<file path="src/rtl/seq_divider.sv">
// Multi-cycle restoring divider: one trial subtraction and one quotient bit per clock, MSB first.
// Optional two's-complement operation is enabled by defining SIGNED_DIV_EN.
module seq_divider #(
  parameter int W = 8
) (
  input  logic         clk,
  input  logic         rst,
  input  logic         start,
  input  logic [W-1:0] dividend,
  input  logic [W-1:0] divisor,
  output logic         busy,
  output logic         done,
  output logic [W-1:0] quotient,
  output logic [W-1:0] remainder,
  output logic         div_by_zero
);

  localparam int CW = $clog2(W) + 1;
  localparam logic [CW-1:0] LAST_C  = CW'(W - 1);
  localparam logic [CW-1:0] CNT_ONE = {{(CW-1){1'b0}}, 1'b1};
  localparam logic [W-1:0]  ZERO_W  = {W{1'b0}};
  localparam logic [W-1:0]  ONES_W  = {W{1'b1}};

  typedef enum logic [1:0] {
    IDLE = 2'd0,
    CALC = 2'd1,
    DONE = 2'd2
  } state_t;

  state_t        state_r;
  state_t        state_nxt_s;
  logic [W-1:0]  rem_r;
  logic [W-1:0]  q_r;
  logic [W-1:0]  den_r;
  logic [CW-1:0] cnt_r;
  logic [W:0]    trial_s;
  logic          borrow_s;
  logic [W-1:0]  rem_nxt_s;
  logic [W-1:0]  q_nxt_s;
  logic          accept_s;
  logic          zero_div_s;
  logic          last_iter_s;
  logic [W-1:0]  dvd_mag_s;
  logic [W-1:0]  dvs_mag_s;
  logic [W-1:0]  quo_fix_s;
  logic [W-1:0]  rem_fix_s;

  // Trial subtraction; the top bit of the (W+1)-bit difference is the borrow.
  always_comb begin
    trial_s  = {rem_r, q_r[W-1]} - {1'b0, den_r};
    borrow_s = trial_s[W];
    if (borrow_s) begin
      rem_nxt_s = {rem_r[W-2:0], q_r[W-1]};
    end else begin
      rem_nxt_s = trial_s[W-1:0];
    end
    q_nxt_s = {q_r[W-2:0], ~borrow_s};
  end

  // Next-state decode and transition strobes.
  always_comb begin
    state_nxt_s = state_r;
    accept_s    = 1'b0;
    zero_div_s  = 1'b0;
    last_iter_s = 1'b0;
    case (state_r)
      IDLE: begin
        if (start) begin
          accept_s = 1'b1;
          if (divisor == ZERO_W) begin
            zero_div_s  = 1'b1;
            state_nxt_s = DONE;
          end else begin
            state_nxt_s = CALC;
          end
        end else begin
          state_nxt_s = IDLE;
        end
      end
      CALC: begin
        if (cnt_r == LAST_C) begin
          last_iter_s = 1'b1;
          state_nxt_s = DONE;
        end else begin
          state_nxt_s = CALC;
        end
      end
      DONE:    state_nxt_s = IDLE;
      default: state_nxt_s = IDLE;
    endcase
  end

  // FSM state register.
  always_ff @(posedge clk or posedge rst) begin
    if (rst) begin
      state_r <= IDLE;
    end else begin
      state_r <= state_nxt_s;
    end
  end

`ifdef SIGNED_DIV_EN
  logic neg_q_r;
  logic neg_r_r;

  function automatic logic [W-1:0] negate(input logic [W-1:0] v);
    negate = ~v + {{(W-1){1'b0}}, 1'b1};
  endfunction

  function automatic logic [W-1:0] magnitude(input logic [W-1:0] v);
    if (v[W-1]) begin
      magnitude = negate(v);
    end else begin
      magnitude = v;
    end
  endfunction

  // Unsigned engine sees magnitudes; signs are reapplied as the result is registered.
  always_comb begin
    dvd_mag_s = magnitude(dividend);
    dvs_mag_s = magnitude(divisor);
    if (neg_q_r) begin
      quo_fix_s = negate(q_nxt_s);
    end else begin
      quo_fix_s = q_nxt_s;
    end
    if (neg_r_r) begin
      rem_fix_s = negate(rem_nxt_s);
    end else begin
      rem_fix_s = rem_nxt_s;
    end
  end

  // Operand sign capture.
  always_ff @(posedge clk or posedge rst) begin
    if (rst) begin
      neg_q_r <= 1'b0;
      neg_r_r <= 1'b0;
    end else if (accept_s && !zero_div_s) begin
      neg_q_r <= dividend[W-1] ^ divisor[W-1];
      neg_r_r <= dividend[W-1];
    end
  end
`else
  // Unsigned build: operands and results pass straight through.
  always_comb begin
    dvd_mag_s = dividend;
    dvs_mag_s = divisor;
    quo_fix_s = q_nxt_s;
    rem_fix_s = rem_nxt_s;
  end
`endif

  // Datapath registers and registered outputs.
  always_ff @(posedge clk or posedge rst) begin
    if (rst) begin
      rem_r       <= ZERO_W;
      q_r         <= ZERO_W;
      den_r       <= ZERO_W;
      cnt_r       <= {CW{1'b0}};
      busy        <= 1'b0;
      done        <= 1'b0;
      quotient    <= ZERO_W;
      remainder   <= ZERO_W;
      div_by_zero <= 1'b0;
    end else begin
      case (state_r)
        IDLE: begin
          done <= 1'b0;
          if (accept_s) begin
            busy <= 1'b1;
            if (zero_div_s) begin
              done        <= 1'b1;
              quotient    <= ONES_W;
              remainder   <= dividend;
              div_by_zero <= 1'b1;
            end else begin
              rem_r       <= ZERO_W;
              q_r         <= dvd_mag_s;
              den_r       <= dvs_mag_s;
              cnt_r       <= {CW{1'b0}};
              div_by_zero <= 1'b0;
            end
          end
        end
        CALC: begin
          rem_r <= rem_nxt_s;
          q_r   <= q_nxt_s;
          cnt_r <= cnt_r + CNT_ONE;
          if (last_iter_s) begin
            done      <= 1'b1;
            quotient  <= quo_fix_s;
            remainder <= rem_fix_s;
          end
        end
        DONE: begin
          done <= 1'b0;
          busy <= 1'b0;
        end
        default: begin
          done <= 1'b0;
          busy <= 1'b0;
        end
      endcase
    end
  end

endmodule

</file>
<file path="config.mk">
export PLATFORM = asap7
export DESIGN_NAME = seq_divider
export DESIGN_NICKNAME = d
export VERILOG_FILES = /design/src/rtl/seq_divider.sv
export SDC_FILE = /design/constraint.sdc
export NUM_CORES = 1
export LEC_CHECK = 0
export BUFFER_PORTS_ARGS = -buffer_cell BUFx4_ASAP7_75t_R
export CAP_MARGIN = 20
export CORE_UTILIZATION = 59
export CORNER = BC
export DETAILED_ROUTE_END_ITERATION = 8
export HOLD_SLACK_MARGIN = 8.0
export PLACE_DENSITY = 0.82
export REMOVE_ABC_BUFFERS = 1
export SLEW_MARGIN = 20
export SYNTH_ARGS = -nofsm -noshare
export SYNTH_HDL_FRONTEND = slang
export SYNTH_SLANG_ARGS = --single-unit
</file>
<file path="constraint.sdc">
# times in ps, capacitances in fF
create_clock -name clk -period 365 [get_ports clk]
set_clock_uncertainty 15 [all_clocks]
set_input_delay 36.5 -clock clk [delete_from_list [all_inputs] [get_ports clk]]
set_output_delay 36.5 -clock clk [all_outputs]
set_load 10 [all_outputs]
</file>
# Word-level counts from Yosys, hierarchy flattened

Index checks and enable logic that the tools add are counted.

Output and inout port bits: 19
Flip-flop bits (word level): 49

Muxes and demuxes: 35
Bitwise logic cells: 3
Reduce and logical (&&, ||, !) cells: 8
Equal/unequal tests: 6
Add/sub/neg operators: 2

Operator list:

| cell                  | count |
|---|---|
| $mux W8               | 11 |
| $pmux W8 S2           | 4 |
| $mux W1               | 11 |
| $sub A9 B8 Y9         | 1 |
| $logic_not A8 Y1      | 1 |
| $mux W4               | 2 |
| $ne A2 B2 Y1 const B  | 4 |
| $pmux W4 S2           | 1 |
| $mux W2               | 3 |
| $reduce_and A3 Y1     | 2 |
| $add A4 B1 Y4 const B | 1 |
| $eq A4 B3 Y1 const B  | 1 |
| $pmux W1 S2           | 2 |
| $pmux W2 S2           | 1 |
| $reduce_and A2 Y1     | 2 |
| $reduce_and A4 Y1     | 1 |
| $not A1 Y1            | 3 |
| $eq A2 B1 Y1 const B  | 1 |
| $logic_not A2 Y1      | 1 |
| $reduce_bool A2 Y1    | 1 |

# Logic depth before layout (Yosys ltp)

Gate-level depths: netlist of run 1.

Depth in word-level cells: 7
Mapped depth: 10

# Least setup slack after synthesis of run 1

OpenSTA, ideal clock, no wires.

Path kind: register -> register
Start: reg q_r[7]
End: reg remainder[7]
Library setup time: 15.0 ps
Clock period less this slack: 274.3 ps
Arrival: 244.3 ps
Stages on the path, launching flop included: 10
Slack: 90.7 ps
Cells stage by stage: DFFASRHQNx1 > AND2x2 > FAx1 > MAJx2 > OA21x2 > OA31x2 > XNOR2x2 > OA21x2 > XNOR2x1 > AO221x1

Longest elaborated chain between the ends: 4

RTL lines:

| item                     | line | source |
|---|---|---|
| start: declaration       | 33   | `logic [W-1:0] q_r;` |
| start signal: assignment | 179  | `q_r <= dvd_mag_s;` |
| start signal: assignment | 188  | `q_r <= q_nxt_s;` |
| $sub A9 B8 Y9            | 50   | `trial_s = {rem_r, q_r[W-1]} - {1'b0, den_r};` |
| $mux W8                  | 52   | `if (borrow_s) begin` |
| $mux W8                  | 190  | `if (last_iter_s) begin` |
| $pmux W8 S2              | 167  | `case (state_r)` |
| end signal: assignment   | 175  | `remainder <= dividend;` |
| end signal: assignment   | 193  | `remainder <= rem_fix_s;` |
| end: declaration         | 14   | `output logic [W-1:0] remainder,` |

Every way passes these cells. The select of a mux whose other input is x is not followed.
A chain may end at the register's enable or synchronous reset.

# Worst setup path after layout of run 1

Start: reg q_r[7]
End: reg remainder[0]

Longest elaborated chain between the ends: 4

RTL lines:

| item          | line |
|---|---|
| $sub A9 B8 Y9 | 50 |
| $mux W8 *     | 52 |
| $mux W8 *     | 190 |
| $pmux W8 S2 * | 167 |

Every way passes the cells marked *; elsewhere a longest branch is shown, timed or not. The select of a mux whose other input is x is not followed.

==> out/qor.yml, run 1 <==
rsz0062_at_grt: "no"
maxCapViolations: 0
ys_warn_count: 1
placed_cells: 413
netlist.area_leader.share_pct: 45.6
utilization_pct: 74.8
peakVddDrop_mv: 6.93
nets: 402
postSynthAreaPerCell_um2: 0.146
ant_nets: 0
diodes: 0
drive_above_1_share_pct: 35.8
finalNonFillerCells: 443
die_h_um: 10.3
placed_cell_area_um2: 47.6
wirelength_um: 732
areaGrowthSynthToFinish_pct: 22.9
die_area_um2: 106
yosysSeqAreaShare_pct: 45.6
place.gp.congestion: 0.527
critical_path_class: "flip-flop to flip-flop"
gr-usage-all-layers_pct: 8.45
outcome: "finished clean"
cts_tree: "built"
clockBufferDepth: 2
drt_first_pass_iters: 4
synth.largest_area_cell: "DFFASRHQNx1"
cp_max_fo: 8
hold_viol_final: 0
worstSkewPairLatency_ps: 43
max_freq_mhz: 3340
slowest_delay_ps: 61
post_cts_resized: 0
setup_violations: 0
grt_max_degree: 50
fin_area_um2: 50.0
core_area_um2: 66.9
worstPathCellList: "AND2x2, FAx1, MAJx2, OA21x2, OA31x2, XNOR2x2, AND2x4, XNOR2x1, OA211x2"
hold_class: "primary input to async pin"
avgRoutedWirePerCell_um: 1.65
cts_buffers: 5
initial_utilization_pct: 60.8
num_rows: 30
synth_area_leaders: "DFFASRHQNx1, NAND2x1, INVx1"
reg2reg_depth: 9
synth_cell_types: 37
min_period_over_period_pct: 82.1
grt.overflow.total: 0
tns_ps: 0
cts_max_level: 2
end_kind: "flip-flop"
slew_viol_final: 0
grt_pass1_wl_um: 1190
clk_pin_slew_ps: 36
synth_seq_cells: 49
syn_inst: 278
via_per_inst: 6.53
io-pin-count: 38
grt_pass1_vias: 2651
portBuffers: 37
synth_flop_cell: "DFFASRHQNx1"
tightestPinTransition_ps: 112
period_needed_ps: 300
startpoint_type: "flip-flop"
crit_slowest_cell: "DFFASRHQNx1"
synth_area_um2: 40.7
relSlewSlack_pct: 65.1
die_w_um: 10.3
numClockSinks: 49
r2r_end: "remainder[0]"
r2r_slack_ps: 65
root_buffer: "BUFx2"
cp_data_required_time_ps: 380
async_flop_share_pct: 100
drt_iter0_drc: 57
drcViolationCount: 0
p_leak_nw: 26.0
crit_arrival_ps: 314
cellPowerDensity_mw_per_mm2: 28000
vias: 2895
regToRegStartpoint: "q_r[7]"
place_hpwl_um: 526
power breakdown:
part | switching (mW) | total, mW | internal (mW)
clock | 0.0730 | 0.0996 | 0.0265
sequential | 0.0956 | 0.434 | 0.338
combinational | 0.447 | 0.866 | 0.419
layer usage:
layer | up-vias | routed length [um] | global-route usage, %
M7 | - | 0 | 0
M6 | 0 | 0 | 0
M5 | 0 | 26 | 2.49
M4 | 32 | 77 | 2.32
M3 | 184 | 367 | 17.2
M2 | 1598 | 261 | 19.1
M1 | 1081 | - | -
sequential cells by signal, indices dropped and copies added (netlist names), 2 cells and up:
signal and flops:
rem_r 8, remainder 8, quotient 8, cnt_r 4, q_r 8, state_r 2
den_r 8
worst max-delay path: cells and delay by family (launching register included):
| kind | cells | cell delay [ps] |
|---|---|---|
| AOI/OAI and AO/OA | 3 | 64 |
| DFF | 1 | 61 |
| xor gates and xnor gates | 2 | 49 |
| adders and majority gates | 2 | 48 |
| and+or+nand+nor | 2 | 44 |
cell type report:
| cell class | count | area, um2 |
|---|---|---|
| clock inverters | 3 | 0.510 |
| inverters | 41 | 1.85 |
| fillers | 334 | 16.9 |
| tie cells | 49 | 2.14 |
| well taps | 60 | 1.75 |
| clock buffers | 5 | 0.365 |
| flip-flops and latches | 49 | 18.6 |
| repair buffers | 61 | 5.55 |
| multi-input cells | 175 | 19.3 |
cell usage after synthesis, types with 2 or more instances:
| cell type | number |
|---|---|
| NAND2x1 | 21 |
| XNOR2x1 | 7 |
| XNOR2x2 | 6 |
| AO221x1 | 4 |
| OR2x2 | 6 |
| AOI21x1 | 14 |
| NOR2x1 | 4 |
| OA21x2 | 10 |
| AO32x1 | 7 |
| AOI22x1 | 3 |
| OA211x2 | 11 |
| OR4x1 | 3 |
| XOR2x2 | 3 |
| DFFASRHQNx1 | 49 |
| BUFx2 | 9 |
| AND4x1 | 2 |
| MAJx2 | 5 |
| AO21x1 | 15 |
| INVx2 | 2 |
| AND3x1 | 15 |
| OR3x1 | 6 |
| INVx1 | 38 |
| OAI21x1 | 5 |
| AND2x2 | 16 |
| BUFx3 | 2 |
| AND2x4 | 4 |
worst max-delay path by stage:
stage / depth (start not counted) / end / slack [ps] / from
3_5_place_dp: 9 / remainder[0] / 73 / divisor[7]
5_1_grt: 9 / remainder[0] / 60 / q_r[7]
4_1_cts: 9 / remainder[0] / 69 / q_r[7]
2_1_floorplan: 6 / remainder[0] / 76 / state_r[1]
3_3_place_gp: 9 / remainder[0] / 74 / divisor[7]
6_report: 9 / remainder[0] / 65 / q_r[7]
kinds of logic after synthesis:
group                      synth area share, %
DFF                                       45.6
AOI/OAI and AO/OA                         20.5
buffers and inverters                     6.88
xor gates and xnor gates                  6.55
other                                    0.107
and+or+nand+nor                           18.2
adders and majority gates                 2.11
layout by cell type, fill, tap and decap left out, types with 14 or more instances in the layout:
master,Yosys,routed
BUFx4,0,37
AND2x2,16,16
DFFASRHQNx1,49,49
AND3x1,15,15
INVx1,38,38
AOI21x1,14,14
BUFx2,9,27
TIEHIx1,1,49
AO21x1,15,15
NAND2x1,21,21
metrics by stage:
step,hold WS [ps],worst slack [ps],power (mW)
floorplan,22.0,75.7,1.16
global placement,23.6,73.9,1.29
detailed placement,24.0,73.4,1.30
CTS,8.65,69.4,1.40
global route,8.19,60.0,1.44
finish,8.71,65.3,1.40
what timing repair did:
item	CTS	global route
setup buffers	0	0
hold buffers	21	1
endpoints found under the hold margin	13	1
No activity file was read; power rests on OpenSTA's default activity.
==> inputs of run 2 (changes only) <==
- CORE_UTILIZATION: 59 -> 53
- PLACE_DENSITY: 0.82 -> 0.78
- clock period: 365 -> 270 ps (I/O delays scaled with it)
==> out/qor.yml, run 2 (synthesis results as in run 1) <==
outcome: "complete, but fails checks"
violations: "negative setup slack"
maxCapViolations: 0
cp_data_required_time_ps: 284
worstPathCellList: "INVx1, AND2x2, FAx1, MAJx2, OA21x2, OA31x2, XNOR2x2, OA21x2, XNOR2x1, AO221x1"
worstSkewPairLatency_ps: 43
die_h_um: 10.8
cts_tree: "built"
cts_max_level: 2
fin_ws_ps: -7.51
crit_slowest_cell: "DFFASRHQNx1"
m4_usage_pct: 2.15
nets: 424
peakVddDrop_mv: 9.55
finalNonFillerCells: 469
clockBufferDepth: 2
crit_arrival_ps: 291
avgRoutedWirePerCell_um: 1.66
numClockSinks: 49
drt_iter0_drc: 90
top_usage_layer: "M3"
combPwrFrac_pct: 63.9
tightestPinTransition_ps: 120
slew_viol_final: 0
switching_share_pct: 43.1
place_hpwl_um: 563
cp_max_fo: 8
areaGrowthSynthToFinish_pct: 27.0
intPower_mw: 1.10
ant_nets: 0
total_power_mw: 1.94
hold_viol_final: 0
setup_violations: 14
clk_pin_slew_ps: 35
io-pin-count: 38
drt_first_pass_iters: 4
startpoint_type: "flip-flop"
drive_above_1_share_pct: 39.3
placed_cell_area_um2: 48.6
fin_area_um2: 51.7
regToRegStartpoint: "den_r[0]"
post_cts_resized: 0
cellPowerDensity_mw_per_mm2: 37500
p_sw_mw: 0.837
portBuffers: 37
r2r_end: "remainder[7]"
reg2reg_depth: 10
rsz0062_at_grt: "yes"
placed_cells: 428
pwr-share-clk_pct: 6.6
grt.m3_usage_pct: 19.5
r2r_slack_ps: -8
wl_m4_um: 80
critical_path_class: "flip-flop to flip-flop"
final_cell_mix: "DFFASRHQNx1, TIEHIx1, INVx1"
crit_top_cell: "OA21x2"
grt.overflow.total: 0
hold_class: "primary input to async pin"
place.gp.congestion: 0.538
diodes: 0
holdWs_ps: 10.5
tns_ps: -53.7
vias: 2964
grt_pass1_wl_um: 1300
min_period_over_period_pct: 103
seq_power_share_pct: 29.4
die_w_um: 10.8
m2_usage_pct: 19.0
wirelength_um: 777
grt_pass1_vias: 2894
initial_utilization_pct: 54.2
root_buffer: "BUFx2"
p_leak_nw: 27.4
routed-wl-m3_um: 421
wirelength_m2_um: 253
num_rows: 32
drcViolationCount: 0
max_freq_mhz: 3600
nFillCells: 403
cts_buffers: 5
slowest_delay_ps: 47
die_area_um2: 116
core_area_um2: 75.1
grt_max_degree: 50
relSlewSlack_pct: 62.5
gr-usage-all-layers_pct: 8.81
via_per_inst: 6.32
period_needed_ps: 278
end_kind: "flip-flop"
-- run 2: cell count changes in the layout (fill, tap and decap cells not counted) --
cell,previous run,this run
INVx3,1,2
CKINVDCx5p33,1,0
INVx4,1,0
BUFx3,2,15
BUFx2,27,37
-- run 2: how the worst max path moves through the flow --
| stage | startpoint | endpoint | cells after the start |
|---|---|---|---|
| after floorplan | state_r[1] | remainder[0] | 6 |
| after global placement | den_r[0] | remainder[7] | 10 |
| after detailed placement | den_r[0] | remainder[7] | 10 |
| after CTS | den_r[0] | remainder[7] | 10 |
| after global routing | den_r[0] | remainder[7] | 10 |
| final | den_r[0] | remainder[7] | 10 |
-- run 2: layer usage --
layer  vias up  part of all wire [%]
M1        1125                     -
M2        1633                    33
M3         177                    54
M4          29                    10
M5           0                   2.8
M6           0                     0
M7           -                     0
-- run 2: layout make-up --
cell class / count / area, um2 / area share (%)
clock buffer: 6 / 0.437 / 0.846
tap: 64 / 1.87 / 3.61
tie: 49 / 2.14 / 4.15
clock inverter: 2 / 0.175 / 0.339
inverter: 41 / 1.85 / 3.58
timing repair buffer: 83 / 7.35 / 14.2
multi-input combinational: 175 / 19.3 / 37.3
sequential: 49 / 18.6 / 35.9
-- run 2: through the flow --
step / util (%) / setup slack (ps)
floorplan: - / -19.3
global route: 68.8 / -15.2
detailed placement: 64.8 / -2.05
global placement: 64.8 / 1.10
CTS: 68.5 / -7.09
finish: 68.8 / -7.51
-- run 2: power groups by stage --
| stage | sequential, mW | clock, mW | combinational, mW |
|---|---|---|---|
| final | 0.571 | 0.129 | 1.24 |
| after global routing | 0.580 | 0.137 | 1.29 |
| after CTS | 0.571 | 0.129 | 1.23 |
| after detailed placement | 0.580 | 0 | 1.21 |
| after global placement | 0.578 | 0 | 1.20 |
| after floorplan | 0.581 | 0 | 0.991 |
-- run 2: worst max-delay path, delay by kind of cell (launching register included) --
family	cells	cell delay (ps)
AO/OA/AOI/OAI	4	83
adder cells (fa/ha/maj)	2	44
buffers and inverters	1	10
flip-flops	1	47
XOR/XNOR	2	47
AND/OR/NAND/NOR	1	18
-- run 2: repair_timing --
action / 4_1_cts / 5_1_grt
gates cloned: 0 / 0
setup buffers: 1 / 1
pin swaps: 3 / 0
setup endpoints to repair: 14 / 16
endpoints found under the hold margin: 64 / 2
hold buffers: 29 / 2
==> inputs of run 3 (changes only) <==
--- a/config.mk
+++ b/config.mk
@@ -11,5 +11,4 @@
 export CORNER = BC
 export DETAILED_ROUTE_END_ITERATION = 8
-export HOLD_SLACK_MARGIN = 8.0
 export PLACE_DENSITY = 0.78
 export REMOVE_ABC_BUFFERS = 1
==> constraint.sdc (replaced) <==
# times in ps, capacitances in fF
create_clock -name clk -period 270 [get_ports clk]
set_clock_uncertainty 15 [all_clocks]
set_input_delay 54 -clock clk [delete_from_list [all_inputs] [get_ports clk]]
set_output_delay 54 -clock clk [all_outputs]
set_load 10 [all_outputs]
==> out/qor.yml, run 3 (synthesis results as in run 1) <==
outcome: "complete, but fails checks"
violations: "negative setup slack"
avgRoutedWirePerCell_um: 1.65
worstSkewPairLatency_ps: 44
wirelength_um: 734
intPower_mw: 1.13
period_needed_ps: 283
pwr-share-clk_pct: 7.8
slew_viol_final: 0
place.gp.congestion: 0.536
fin_ws_ps: -12.6
areaGrowthSynthToFinish_pct: 23.1
cts_max_level: 2
die_area_um2: 116
peakVddDrop_mv: 9.72
diodes: 0
vias: 2869
combPwrFrac_pct: 63.1
critical_path_class: "flip-flop to flip-flop"
place_hpwl_um: 561
clockBufferDepth: 2
rsz0062_at_grt: "yes"
finalNonFillerCells: 444
drive_above_1_share_pct: 35.3
p_sw_mw: 0.836
hold_viol_final: 0
num_rows: 32
die_w_um: 10.8
hold_class: "primary input to flip-flop"
grt_pass1_vias: 2752
utilization_pct: 66.7
tightestPinTransition_ps: 115
clk_pin_slew_ps: 34
grt.overflow.total: 0
core_area_um2: 75.1
seq_power_share_pct: 29.1
max_freq_mhz: 3540
startpoint_type: "flip-flop"
portBuffers: 37
tns_ps: -112
p_leak_nw: 26.9
relSlewSlack_pct: 64.2
hold_buffers: 0
cp_data_required_time_ps: 283
placed_cells: 432
cts_tree: "built"
grt_max_degree: 50
via_per_inst: 6.46
fin_area_um2: 50.1
nets: 399
drcViolationCount: 0
drt_iter0_drc: 73
maxCapViolations: 0
gr-usage-all-layers_pct: 8.12
final_cell_mix: "DFFASRHQNx1, TIEHIx1, INVx1"
min_period_over_period_pct: 105
grt_pass1_wl_um: 1200
cp_max_fo: 8
initial_utilization_pct: 54.2
io-pin-count: 38
post_cts_resized: 0
ant_nets: 0
numClockSinks: 49
die_h_um: 10.8
drt_first_pass_iters: 4
cellPowerDensity_mw_per_mm2: 39200
root_buffer: "BUFx2"
switching_share_pct: 42.5
holdWs_ps: 11.8
end_kind: "flip-flop"
setup_violations: 14
pre_cts_ws_ps: -2.44
placed_cell_area_um2: 49.0
total_power_mw: 1.97
crit_arrival_ps: 296
cts_buffers: 5
==> run 3: cell types whose count changed in the layout (fill, tap and decap cells not counted), sizes merged <==
| cell | change |
|---|---|
| BUF | -25 |
==> run 3: path summary, 6_finish.rpt <==
check	from	endpoint	slack, ps	cells after the start
worst max-delay path	den_r[0]	remainder[7]	-13	10
worst min-delay path	divisor[1]	den_r[1]	12	2
worst max register to register	den_r[0]	remainder[7]	-13	10
worst min register to register	remainder[5]	remainder[5]	23	1
max in group asynchronous	rst	rem_r[3]	179	3
min in group asynchronous	rst	cnt_r[0]	27	3
==> run 3: layer usage <==
| layer | routed length (um) | GRT usage (%) |
|---|---|---|
| M2 | 244 | 17.5 |
| M3 | 389 | 17.7 |
| M4 | 75 | 2.08 |
| M5 | 25 | 2.20 |
| M6 | 0 | 0 |
| M7 | 0 | 0 |
==> run 3: what timing repair did <==
action | CTS | global route
pin swaps | 4 | 1
setup endpoints to repair | 14 | 16
setup buffers | 2 | 2
==> run 3: layout make-up <==
class | count | area (um2)
clock buffer | 6 | 0.598
inverter | 41 | 1.85
multi-input combinational | 175 | 19.3
timing repair buffer | 58 | 5.61
sequential | 49 | 18.6
tie | 49 | 2.14
clock inverter | 2 | 0.190
tap | 64 | 1.87
fill | 414 | 25.0
==> run 3: power by group through the flow <==
stage / Clock, mW / Sequential, mW / Combinational (mW)
after detailed placement: 0 / 0.582 / 1.21
after floorplan: 0 / 0.581 / 0.991
final: 0.153 / 0.573 / 1.24
after CTS: 0.153 / 0.573 / 1.23
after global routing: 0.160 / 0.583 / 1.29
after global placement: 0 / 0.580 / 1.20
==> run 3: worst max-delay path, cell delays in order (launching register included) <==
cell	delay [ps]
DFFASRHQNx1	47
INVx1	10
AND2x2	18
FAx1	23
MAJx2	24
OA21x2	17
OA31x2	24
XNOR2x2	31
OA21x2	21
XNOR2x1	17
AO221x1	21
